[src/rtl/toggle_hs_receiver_pkg.sv]
// Shared definitions for the toggle-handshake receiver: FSM encoding,
// default synchroniser depth and a small toggle-detect helper.
package toggle_hs_receiver_pkg;

  localparam int SYNC_STAGES_DEF = 2;

  // Code 2'd3 is unused; the FSM recovers from it to IDLE.
  typedef enum logic [1:0] {
    ST_IDLE = 2'd0,
    ST_HOLD = 2'd1,
    ST_ACK  = 2'd2
  } state_t;

  // A transfer is pending whenever the synchronised request level differs
  // from the level recorded at the last capture.
  function automatic logic tgl_pending(input logic req_sync, input logic req_seen);
    return req_sync ^ req_seen;
  endfunction

endpackage

[src/rtl/toggle_hs_receiver_sync_chain.sv]
// Multi-flop level synchroniser. Shared with the matching transmitter,
// which uses it on its ack_tgl input.
module sync_chain #(
  parameter int STAGES = 2
) (
  input  logic clk,
  input  logic rst,
  input  logic d,
  output logic q
);

  logic [STAGES-1:0] r_chain;

  // Shift the asynchronous level through the chain; stage 0 takes the raw input.
  always_ff @(posedge clk or posedge rst) begin
    if (rst) begin
      r_chain <= '0;
    end else begin
      r_chain <= {r_chain[STAGES-2:0], d};
    end
  end

  assign q = r_chain[STAGES-1];

endmodule

[src/rtl/toggle_hs_receiver.sv]
// Receiving end of a two-phase bundled-data handshake: synchronises req_tgl,
// captures req_data on each level change, offers it on a valid/ready port and
// returns ack_tgl. Also counts transfers and flags early re-toggles.
import toggle_hs_receiver_pkg::*;

module toggle_hs_receiver #(
  parameter int DW          = 8,
  parameter int CW          = 8,
  parameter int SYNC_STAGES = SYNC_STAGES_DEF
) (
  input  logic          clk,
  input  logic          rst,
  input  logic          req_tgl,
  input  logic [DW-1:0] req_data,
  output logic          ack_tgl,
  output logic          out_valid,
  output logic [DW-1:0] out_data,
  input  logic          out_ready,
  output logic [CW-1:0] evt_cnt,
  output logic          busy,
  output logic          proto_err
);

  logic          w_req_sync;
  logic          w_pending;

  state_t        r_state,    w_state_nxt;
  logic          r_req_seen, w_req_seen_nxt;
  logic          r_ack,      w_ack_nxt;
  logic          r_valid,    w_valid_nxt;
  logic [DW-1:0] r_data,     w_data_nxt;
  logic [CW-1:0] r_cnt,      w_cnt_nxt;
  logic          r_err,      w_err_nxt;

  sync_chain #(
    .STAGES (SYNC_STAGES)
  ) u_req_sync (
    .clk (clk),
    .rst (rst),
    .d   (req_tgl),
    .q   (w_req_sync)
  );

  assign w_pending = tgl_pending(w_req_sync, r_req_seen);

  // Next-state and next-output decode; every register holds unless its state acts.
  always_comb begin
    w_state_nxt    = r_state;
    w_req_seen_nxt = r_req_seen;
    w_ack_nxt      = r_ack;
    w_valid_nxt    = r_valid;
    w_data_nxt     = r_data;
    w_cnt_nxt      = r_cnt;
    w_err_nxt      = r_err;
    case (r_state)
      ST_IDLE: begin
        if (w_pending) begin
          w_data_nxt     = req_data;
          w_valid_nxt    = 1'b1;
          w_req_seen_nxt = w_req_sync;
          w_cnt_nxt      = r_cnt + {{(CW-1){1'b0}}, 1'b1};
          w_state_nxt    = ST_HOLD;
        end else begin
          w_state_nxt    = ST_IDLE;
        end
      end
      ST_HOLD: begin
        // A new toggle before ack is returned is an error; the held word is kept.
        w_err_nxt = r_err | w_pending;
        if (out_ready) begin
          w_valid_nxt = 1'b0;
          w_state_nxt = ST_ACK;
        end else begin
          w_state_nxt = ST_HOLD;
        end
      end
      ST_ACK: begin
        w_err_nxt   = r_err | w_pending;
        w_ack_nxt   = ~r_ack;
        w_state_nxt = ST_IDLE;
      end
      default: begin
        w_valid_nxt = 1'b0;
        w_state_nxt = ST_IDLE;
      end
    endcase
  end

  // State and output registers; reset discards any pending word.
  always_ff @(posedge clk or posedge rst) begin
    if (rst) begin
      r_state    <= ST_IDLE;
      r_req_seen <= 1'b0;
      r_ack      <= 1'b0;
      r_valid    <= 1'b0;
      r_data     <= '0;
      r_cnt      <= '0;
      r_err      <= 1'b0;
    end else begin
      r_state    <= w_state_nxt;
      r_req_seen <= w_req_seen_nxt;
      r_ack      <= w_ack_nxt;
      r_valid    <= w_valid_nxt;
      r_data     <= w_data_nxt;
      r_cnt      <= w_cnt_nxt;
      r_err      <= w_err_nxt;
    end
  end

  assign ack_tgl   = r_ack;
  assign out_valid = r_valid;
  assign out_data  = r_data;
  assign evt_cnt   = r_cnt;
  assign proto_err = r_err;
  assign busy      = (r_state != ST_IDLE);

endmodule

[config.mk]
export PLATFORM = ihp-sg13g2
export DESIGN_NAME = toggle_hs_receiver
export DESIGN_NICKNAME = d
export VERILOG_FILES = /design/src/rtl/toggle_hs_receiver_pkg.sv /design/src/rtl/toggle_hs_receiver_sync_chain.sv /design/src/rtl/toggle_hs_receiver.sv
export SDC_FILE = /design/constraint.sdc
export NUM_CORES = 1
export LEC_CHECK = 0
export BUFFER_PORTS_ARGS = -buffer_cell sg13g2_buf_2
export CAP_MARGIN = 20
export CORE_AREA = 20 20 83 86
export CTS_BUF_LIST = sg13g2_buf_16
export DETAILED_ROUTE_END_ITERATION = 7
export DIE_AREA = 0 0 103 106
export PLACE_DENSITY = 0.73
export SLEW_MARGIN = 30
export SYNTH_ARGS = -nofsm -noshare
export SYNTH_HDL_FRONTEND = slang
export SYNTH_SLANG_ARGS = --single-unit
[constraint.sdc]
create_clock -name clk -period 1.15 [get_ports clk]
set_input_delay 0.115 -clock clk [delete_from_list [all_inputs] [get_ports clk]]
set_output_delay 0.115 -clock clk [all_outputs]
set_load 0.01 [all_outputs]
After elaboration in Yosys (flattened, before gate mapping)
Index checks and enable logic that the tools add are counted.
{ "classes": {"add_sub_neg": 1, "n_eq_ne": 4, "mux": 6, "bitwise": 4, "n_reduce_logical": 5} }
{ "ops": {"columns": ["cell", "count"], "rows": [
  ["adder 8 x 1 -> 8 bit (second input constant)", 1],
  ["!= test 2 bit (second input constant)", 2],
  ["one-hot mux 2 bit (2 select lines)", 1],
  ["2-to-1 mux 1 bit", 3],
  ["one-hot mux 1 bit (3 select lines)", 1],
  ["AND reduction 3 bit", 1],
  ["equality test 2 x 1 -> 1 bit (second input constant)", 1],
  ["equality test 2 bit (second input constant)", 1],
  ["zero test 2 bit", 1],
  ["2-to-1 mux 2 bit", 1],
  ["NOT 1 bit", 2],
  ["AND reduction 2 bit", 1],
  ["nonzero test 2 bit", 1],
  ["OR reduction 2 bit", 1],
  ["OR 1 bit", 1],
  ["XOR 1 bit", 1]
]} }
{ "totals": {"regBits": 24, "input_bits": 12, "elab_cells": 28} }

Logic depth before layout (Yosys ltp)
Gate-level depths: netlist of the first run.
{ "logic_depth": {"word_depth": 3, "depth_mapped": 4, "mapped_depth_nobuf": 4} }

Modules after synthesis
Synthesis of the first run repeated with hierarchy kept, for this count alone.
{ "unflattened": {"cells_unflattened": 69, "hier_area_um2": 1711.0} }
{ "by_module_without_submodules": {"columns": ["mod", "n_inst", "cells_each", "area_per_inst_um2", "seq_area_each_um2"], "rows": [
  ["toggle_hs_receiver", 1, 66, 1605.7, 1077.8],
  ["sync_chain", 1, 3, 105.2, 98.0]
]} }

Worst setup path after synthesis of the first run
Ideal clock, no wire load.
{ "synth_path": {"kind": "register -> register", "start": "register r_cnt[0], in the netlist evt_cnt[0]", "end": "register r_cnt[6], in the netlist evt_cnt[6]", "arrival_ns": 0.716, "required_ns": 1.026, "path_slack_ns": 0.309, "path_stages_with_launch": 4, "n_path_buf": 0, "period_less_slack_ns": 0.841, "cell_sequence": "dfrbpq_1 -> nand4_1 -> nor4_1 -> xor2_1"} }
{ "synth_between": {"elab_chain_len": 1} }
{ "synth_rtl": {"columns": ["item", "line", "rtl"], "rows": [
  ["start: declaration", "toggle_hs_receiver.sv:32", "logic [CW-1:0] r_cnt, w_cnt_nxt;"],
  ["start signal: assignment", "toggle_hs_receiver.sv:105", "r_cnt <= w_cnt_nxt;"],
  ["adder 8 x 1 -> 8 bit", "toggle_hs_receiver.sv:61", "w_cnt_nxt = r_cnt + {{(CW-1){1'b0}}, 1'b1};"]
]} }
Every way passes these cells.
A chain may end at the register's enable or synchronous reset.

Worst setup path after layout of the first run
{ "layout_path": {"start": "register r_cnt[0], in the netlist evt_cnt[0]", "end": "register r_cnt[7], in the netlist evt_cnt[7]"} }
Same word-level chain as after synthesis.

==> results of run 1 <==
-- metrics by stage --
step / utilization [%] / area (um2) / total power [W] / setup WS [ns] / cells
2_1_floorplan: - / 1756 / 0.002225 / 0.3093 / 71
3_3_place_gp: 54.57 / 2059 / 0.002522 / 0.2313 / 106
3_5_place_dp: 54.57 / 2059 / 0.002549 / 0.2052 / 106
4_1_cts: 60.58 / 2286 / 0.003430 / 0.1833 / 111
5_1_grt: 60.58 / 2286 / 0.003553 / 0.1154 / 111
6_report: 60.58 / 2286 / 0.003385 / 0.1728 / 111
-- layout make-up --
cell class,instances,area (um2),share of cell area (%)
timing repair buffer,36,326.6,14.29
sequential,24,1176,51.43
multi-input combinational,42,533.4,23.33
inverter,4,23.59,1.032
clock buffer,5,226.8,9.921
-- cells in the final DEF, fill, tap and decap left out, types with 2 or more instances in the layout --
cell       n
buf_1      3
nand3_1    3
nand2b_1   2
xor2_1     4
inv_1      3
nor4_1     3
xnor2_1    7
nand2_1    4
dfrbpq_1  24
buf_2     32
buf_16     5
o21ai_1    2
mux2_2     2
mux2_1     7
nand4_1    2
-- flip-flops by register name, summed over array words and instances, names as in the netlist --
register / flops
ack_tgl: 1
evt_cnt: 8
out_data: 8
out_valid: 1
proto_err: 1
r_req_seen: 1
r_state: 2
u_req_sync.r_chain: 2
-- kinds of logic after synthesis --
group | Yosys count | synth area share [%]
flip-flops | 24 | 66.94
AND/OR/NAND/NOR | 19 | 10.02
XOR/XNOR | 11 | 9.091
multiplexers | 9 | 9.504
buffers and inverters | 5 | 2.686
AO/OA/AOI/OAI | 3 | 1.756
-- routing by layer --
layer   vias to the layer above  share of wire (%)
Metal1                      343                  -
Metal2                      275                 51
Metal3                        9                 48
Metal4                        0               0.97
Metal5                        -                  0
-- power breakdown --
group,switching (W),internal (W)
Clock,0.000232,0.000632
Sequential,0.000153,0.00158
Combinational,0.000349,0.000442
-- cells in the mapped netlist (all sizes together), types with 2 or more instances --
master | count | share of area [%]
nor2 | 2 | 1.0
nand4 | 2 | 1.2
nand2 | 5 | 2.3
xor2 | 4 | 3.3
nand2b | 2 | 1.0
dfrbpq | 24 | 67
xnor2 | 7 | 5.8
nand3 | 3 | 1.5
o21ai | 2 | 1.0
inv | 4 | 1.3
mux2 | 9 | 9.5
nor4 | 3 | 1.9
-- path summary, 6_finish.rpt --
kind	slack [ns]	depth (start not counted)	to	from
worst max-delay path	0.17	3	evt_cnt[7]	evt_cnt[0]
worst min-delay path	0.07	1	u_req_sync.r_chain[0]	req_tgl
worst max register to register	0.17	3	evt_cnt[7]	evt_cnt[0]
max in group asynchronous	0.59	3	u_req_sync.r_chain[0]	rst
min in group asynchronous	0.35	2	evt_cnt[0]	rst
worst min register to register	0.19	0	u_req_sync.r_chain[1]	u_req_sync.r_chain[0]
==> reports/results.tsv, run 1 <==
stage	metric	value	unit
clocking	clock_tree_from_tritoncts	done	
clocking	holdBufCountCts	0	
setup_path	start_kind	register	
power_and_ir_drop	leakage_power	110.7	nW
global_routing	gr-max-usage-layer	Metal2	
synthesis	yosys_warnings	1	
clocking	clock-sinks	24	
synthesis	ys_types	20	
sta	tightest_slew	0.2185	ns
global_routing	grt_util_all_layers	4.219	%
synthesis	syn_inst	71	
global_routing	grt_pass1_wl	4730	um
sta	fin_worst_skew	0.0009762	ns
setup_path	max_stage_delay	0.25	ns
clocking	post-cts-setup-buffer-count	0	
power_and_ir_drop	power.density_cell_area	1481	nW/um2
routing	number_of_vias_in_the_routed_layout	627	
routing	drt_pre_antenna_iters	4	
placement	gp_congestion	0.5494	
routing	antenna_violating_nets_post_route	0	
routing	detailroute.wirelength.metal4	29	um
global_routing	groute.layer.metal3.usage	6.715	%
routing	post_drt_wl_per_cell	26.86	um
routing	route.final.wire_length	2982	um
floorplanning	floorplan.io_pins	32	
floorplanning	fp-row-count	16	
sta	hold_ws	0.07088	ns
global_routing	grt_remaining_overflow	0	
sta	rsz0062_at_grt	false	
synthesis	synth_area_per_cell	24.74	um2
synthesis	postSynth.topFlopCell	dfrbpq_1	
setup_path	path_cells	nand4_1 > nor4_1 > xor2_1	
sta	slew_violations	0	
routing	metal3_wirelength	1424	um
setup_path	timing.critical_path.required	1.16	ns
setup_path	crit_family	simple AND/OR/NAND/NOR gates	
clocking	path_clk_slew	0.02	ns
global_routing	grt_start_max_net_pins	9	
clocking	cts_resized	0	
clocking	cts_root_buffer	buf_16	
clocking	clk_latency	0.13	ns
routing	drcViolationCount	0	
synthesis	synthesis.area	1756	um2
sta	setup_violations	0	
floorplanning	chipHeight	106	um
placement	detailed_place_hpwl	2338	um
layout	design.final.nets	125	
layout	fraction_of_final_layout_cells_with_drive_strength_greater_than_1	38.74	%
setup_path	critPathArrivalTime	0.98	ns
sta	max_slew_margin	91.28	%
layout	diode_insertion_count_for_antenna_repair	0	
setup_path	timing.critical_path.fanout_max	5	
hold_path	worstHoldPathType	in2reg	
flow_run	cap_viol_max_count	0	
sta	hold_violations	0	
routing	number_of_drc_violations_after_detailed_routing_iteration_0	27	
global_routing	globalRoutemetal4Util	0	%
status	status	finished, final reports clean	
placement	count_of_port_buffers_added_during_placement	31	
floorplanning	die_w	103	um
global_routing	vias_in_the_first_global_route	703	
sta	final.period_utilization	84.97	%
clocking	cts_made_buffers	5	
routing	detail_route.vias_per_cell	5.649	
layout	syn_to_final_growth	30.17	%
synthesis	synth.net_count	83	
global_routing	grt_antenna_before_repair	0	
routing	routedLengthmetal2	1528	um
sta	finalWorstPathRequiredPeriod	0.9772	ns
synthesis	synth-seq-cells	24	
setup_path	critical_path.n_buffers_inverters	0	
sta	fin_tns_setup	0	ns
setup_path	setup.worst_path.end_class	register	
power_and_ir_drop	vdd.ir_drop.worst	13.91	mV
sta	achievable-frequency	1.023	GHz
global_routing	global_route.usage.metal2	10.76	%
synthesis	yosysSeqAreaShare	66.94	%
clocking	cts_htree_levels	2	
setup_path	critical-path-slowest-cell	nor4_1	
floorplanning	dieArea	10920	um2
setup_path	timing_worst_setup_path_type	reg2reg	
layout	final.fill_count	193	
floorplanning	coreArea	3774	um2
sta	fanout_violations	0	
clocking	cts.path.max_buffers	2	
floorplanning	floorplan.tapcells	0	
floorplanning	initial_core_util	46.54	%
No activity file was read; power rests on OpenSTA's default activity.
==> run 2, diff against run 1 <==
--- a/config.mk
+++ b/config.mk
@@ -7,10 +7,10 @@
 export LEC_CHECK = 0
 export BUFFER_PORTS_ARGS = -buffer_cell sg13g2_buf_2
 export CAP_MARGIN = 20
-export CORE_AREA = 20 20 83 86
+export CORE_AREA = 20 20 84 87
 export CTS_BUF_LIST = sg13g2_buf_16
 export DETAILED_ROUTE_END_ITERATION = 7
-export DIE_AREA = 0 0 103 106
+export DIE_AREA = 0 0 104 107
 export PLACE_DENSITY = 0.73
 export SLEW_MARGIN = 30
 export SYNTH_ARGS = -nofsm -noshare
==> constraint.sdc (replaced) <==
create_clock -name clk -period 0.81 [get_ports clk]
set_input_delay 0.081 -clock clk [delete_from_list [all_inputs] [get_ports clk]]
set_output_delay 0.081 -clock clk [all_outputs]
set_load 0.01 [all_outputs]
==> run 2 against run 1 <==
Setup slack lost 0.22 ns. First-iteration DRC count shrank 19%. Highest routed layer unchanged. Combinational power grew 85%. Cell area grew 9.8%. The run now ends with setup timing unresolved. Global-route usage is essentially flat. Maximum frequency grew 14%. Die area grew 1.9%. Via count grew 8.0%. Clock skew is essentially flat. Core utilization grew 0.63 points.
==> reports/results.tsv, run 2 (synthesis results as in run 1) <==
stage	metric	value	unit	change
status	status	complete, but fails checks		
status	failed_checks	setup timing		
sta	fanout_violations	0		unchanged
floorplanning	coreArea	4102	um2	+8.7%
sta	hold_violations	0		unchanged
power_and_ir_drop	share_clk_of_total_power	24.4	%	-1.1 points
placement	count_of_port_buffers_added_during_placement	31		unchanged
power_and_ir_drop	power.switching	0.001166	W	+59%
sta	finalWorstPathRequiredPeriod	0.8567	ns	-0.1205 ns
sta	rsz0062_at_grt	true		
power_and_ir_drop	netSwitchingFraction	22.65	%	+0.98 points
floorplanning	initial_core_util	42.81	%	-3.7 points
routing	drcViolationCount	0		unchanged
power_and_ir_drop	leakage_power	120.7	nW	+9.1%
sta	fin_worst_skew	0.001103	ns	+0.0001272 ns
floorplanning	floorplan.io_pins	32		unchanged
layout	design.final.nets	141		+13%
hold_path	worstHoldPathType	in2reg		
sta	achievable-frequency	1.167	GHz	+14%
sta	tightest_slew	0.2328	ns	+0.01431 ns
global_routing	grt_start_max_net_pins	9		unchanged
layout	final.fill_count	203		+5.2%
layout	syn_to_final_growth	42.98	%	
floorplanning	floorplan.tapcells	0		unchanged
flow_run	cap_viol_max_count	0		unchanged
setup_path	critPathArrivalTime	0.87	ns	-0.11 ns
layout	diode_insertion_count_for_antenna_repair	0		unchanged
global_routing	grt_pass1_wl	4888	um	+3.3%
routing	number_of_drc_violations_after_detailed_routing_iteration_0	22		-19%
sta	slew_violations	0		unchanged
clocking	clock-sinks	24		unchanged
setup_path	timing.critical_path.required	0.82	ns	-0.34 ns
global_routing	grt_remaining_overflow	0		unchanged
power_and_ir_drop	internal_power	0.003983	W	+50%
routing	post_drt_wl_per_cell	24.22	um	-9.9%
floorplanning	dieArea	11130	um2	+1.9%
power_and_ir_drop	power.combinational.fraction	28.3	%	+4.9 points
clocking	path_clk_slew	0.02	ns	about the same
sta	fin_tns_setup	-0.1948	ns	-0.1948 ns
power_and_ir_drop	vdd.ir_drop.worst	12.75	mV	-8.4%
layout	post-route-util	61.21	%	+0.63 points
sta	finalWorstSetupSlack	-0.04665	ns	-0.2195 ns
floorplanning	fp-row-count	17		+1
layout	mostFrequentLayoutCells	buf_2 (36), dfrbpq_1 (18), buf_1 (12), xnor2_1 (7), mux2_1 (7)		
setup_path	timing.critical_path.fanout_max	4		-1
global_routing	grt_util_all_layers	4.261	%	+0.041 points
routing	detail_route.vias_per_cell	5.208		-7.8%
sta	max_slew_margin	90.71	%	-0.57 points
setup_path	setup.worst_path.end_class	register		
clocking	holdBufCountCts	0		unchanged
clocking	cts.path.max_buffers	2		unchanged
global_routing	grt_antenna_before_repair	0		unchanged
setup_path	start_kind	register		
clocking	clock_tree_from_tritoncts	done		
routing	drt_pre_antenna_iters	4		unchanged
sta	hold_ws	0.03763	ns	-0.03325 ns
floorplanning	die_w	104	um	+0.97%
layout	layout_commonest_cell	buf_2		
clocking	cts_root_buffer	buf_16		
placement	detailed_place_hpwl	2387	um	+2.1%
setup_path	timing_worst_setup_path_type	reg2reg		
sta	setup_violations	14		+14
clocking	cts_made_buffers	5		unchanged
layout	fraction_of_final_layout_cells_with_drive_strength_greater_than_1	46.15	%	+7.4 points
routing	number_of_vias_in_the_routed_layout	677		+8.0%
routing	antenna_violating_nets_post_route	0		unchanged
floorplanning	chipHeight	107	um	+0.94%
power_and_ir_drop	power_frac_seq	47.3	%	-3.8 points
global_routing	vias_in_the_first_global_route	771		+9.7%
placement	gp_congestion	0.5609		+2.1%
clocking	cts_htree_levels	2		unchanged
power_and_ir_drop	power.density_cell_area	2051	nW/um2	+39%
clocking	clk_latency	0.13	ns	about the same
sta	final.period_utilization	105.8	%	+21 points
routing	route.final.wire_length	3148	um	+5.6%
[run 2: cell count changes in the layout (fill, tap and decap cells not counted), sizes merged]
cell  previous run  this run
inv              4         7
buf             41        57
[run 2: final timing paths]
path / from / cells past startpoint / end / slack (ns)
setup / recovery: r_req_seen / 4 / evt_cnt[3] / -0.05
hold / removal: req_tgl / 1 / u_req_sync.r_chain[0] / 0.04
setup reg to reg: r_req_seen / 4 / evt_cnt[3] / -0.05
hold reg to reg: u_req_sync.r_chain[0] / 0 / u_req_sync.r_chain[1] / 0.19
max in group asynchronous: rst / 3 / ack_tgl / 0.31
min in group asynchronous: rst / 2 / out_data[1] / 0.29
[run 2: per-stage QoR]
stage	cells	total power (W)	setup WS (ns)	instance area, um2
after floorplan	71	0.003209	-0.02025	1800
after detailed placement	114	0.003769	-0.01650	2177
after global routing	130	0.005393	-0.08433	2511
after global placement	114	0.003713	0.02139	2177
after CTS	127	0.005101	-0.03272	2468
final	130	0.005149	-0.04665	2511
[run 2: power by group through the flow]
stage          Sequential, W  Combinational (W)  Clock (W)
5_1_grt              0.00248            0.00160    0.00132
6_report             0.00244            0.00146    0.00126
2_1_floorplan        0.00253           0.000681          0
3_3_place_gp         0.00245            0.00127          0
3_5_place_dp         0.00246            0.00131          0
4_1_cts              0.00244            0.00138    0.00127
[run 2: cell type report]
class	count	area (um2)	area share, %
flip-flops and latches	24	1187	47.25
multi-input cells	42	573.4	22.83
repair buffers	52	480.8	19.15
clock buffers	5	226.8	9.032
inverters	4	27.22	1.084
clock inverters	3	16.33	0.6503
[run 2: worst max-delay path, stage by stage (launching register included)]
cell	delay (ns)
dfrbpq_2	0.20
xor2_1	0.16
buf_2	0.13
nand4_1	0.14
xnor2_1	0.12
[run 2: repair_timing]
item | in CTS | in global routing
pin swaps | 7 | 9
endpoints found under the setup margin | 5 | 15
resized for setup | 2 | 4
setup buffers | 5 | 3
[run 2: per-layer routing]
metal	wire length [um]	vias up	GRT usage, %	part of all wire, %
Metal3	1563	8	7.446	50
Metal1	-	378	-	-
Metal4	46	0	0	1.5
Metal5	0	-	0	0
Metal2	1538	291	9.945	49
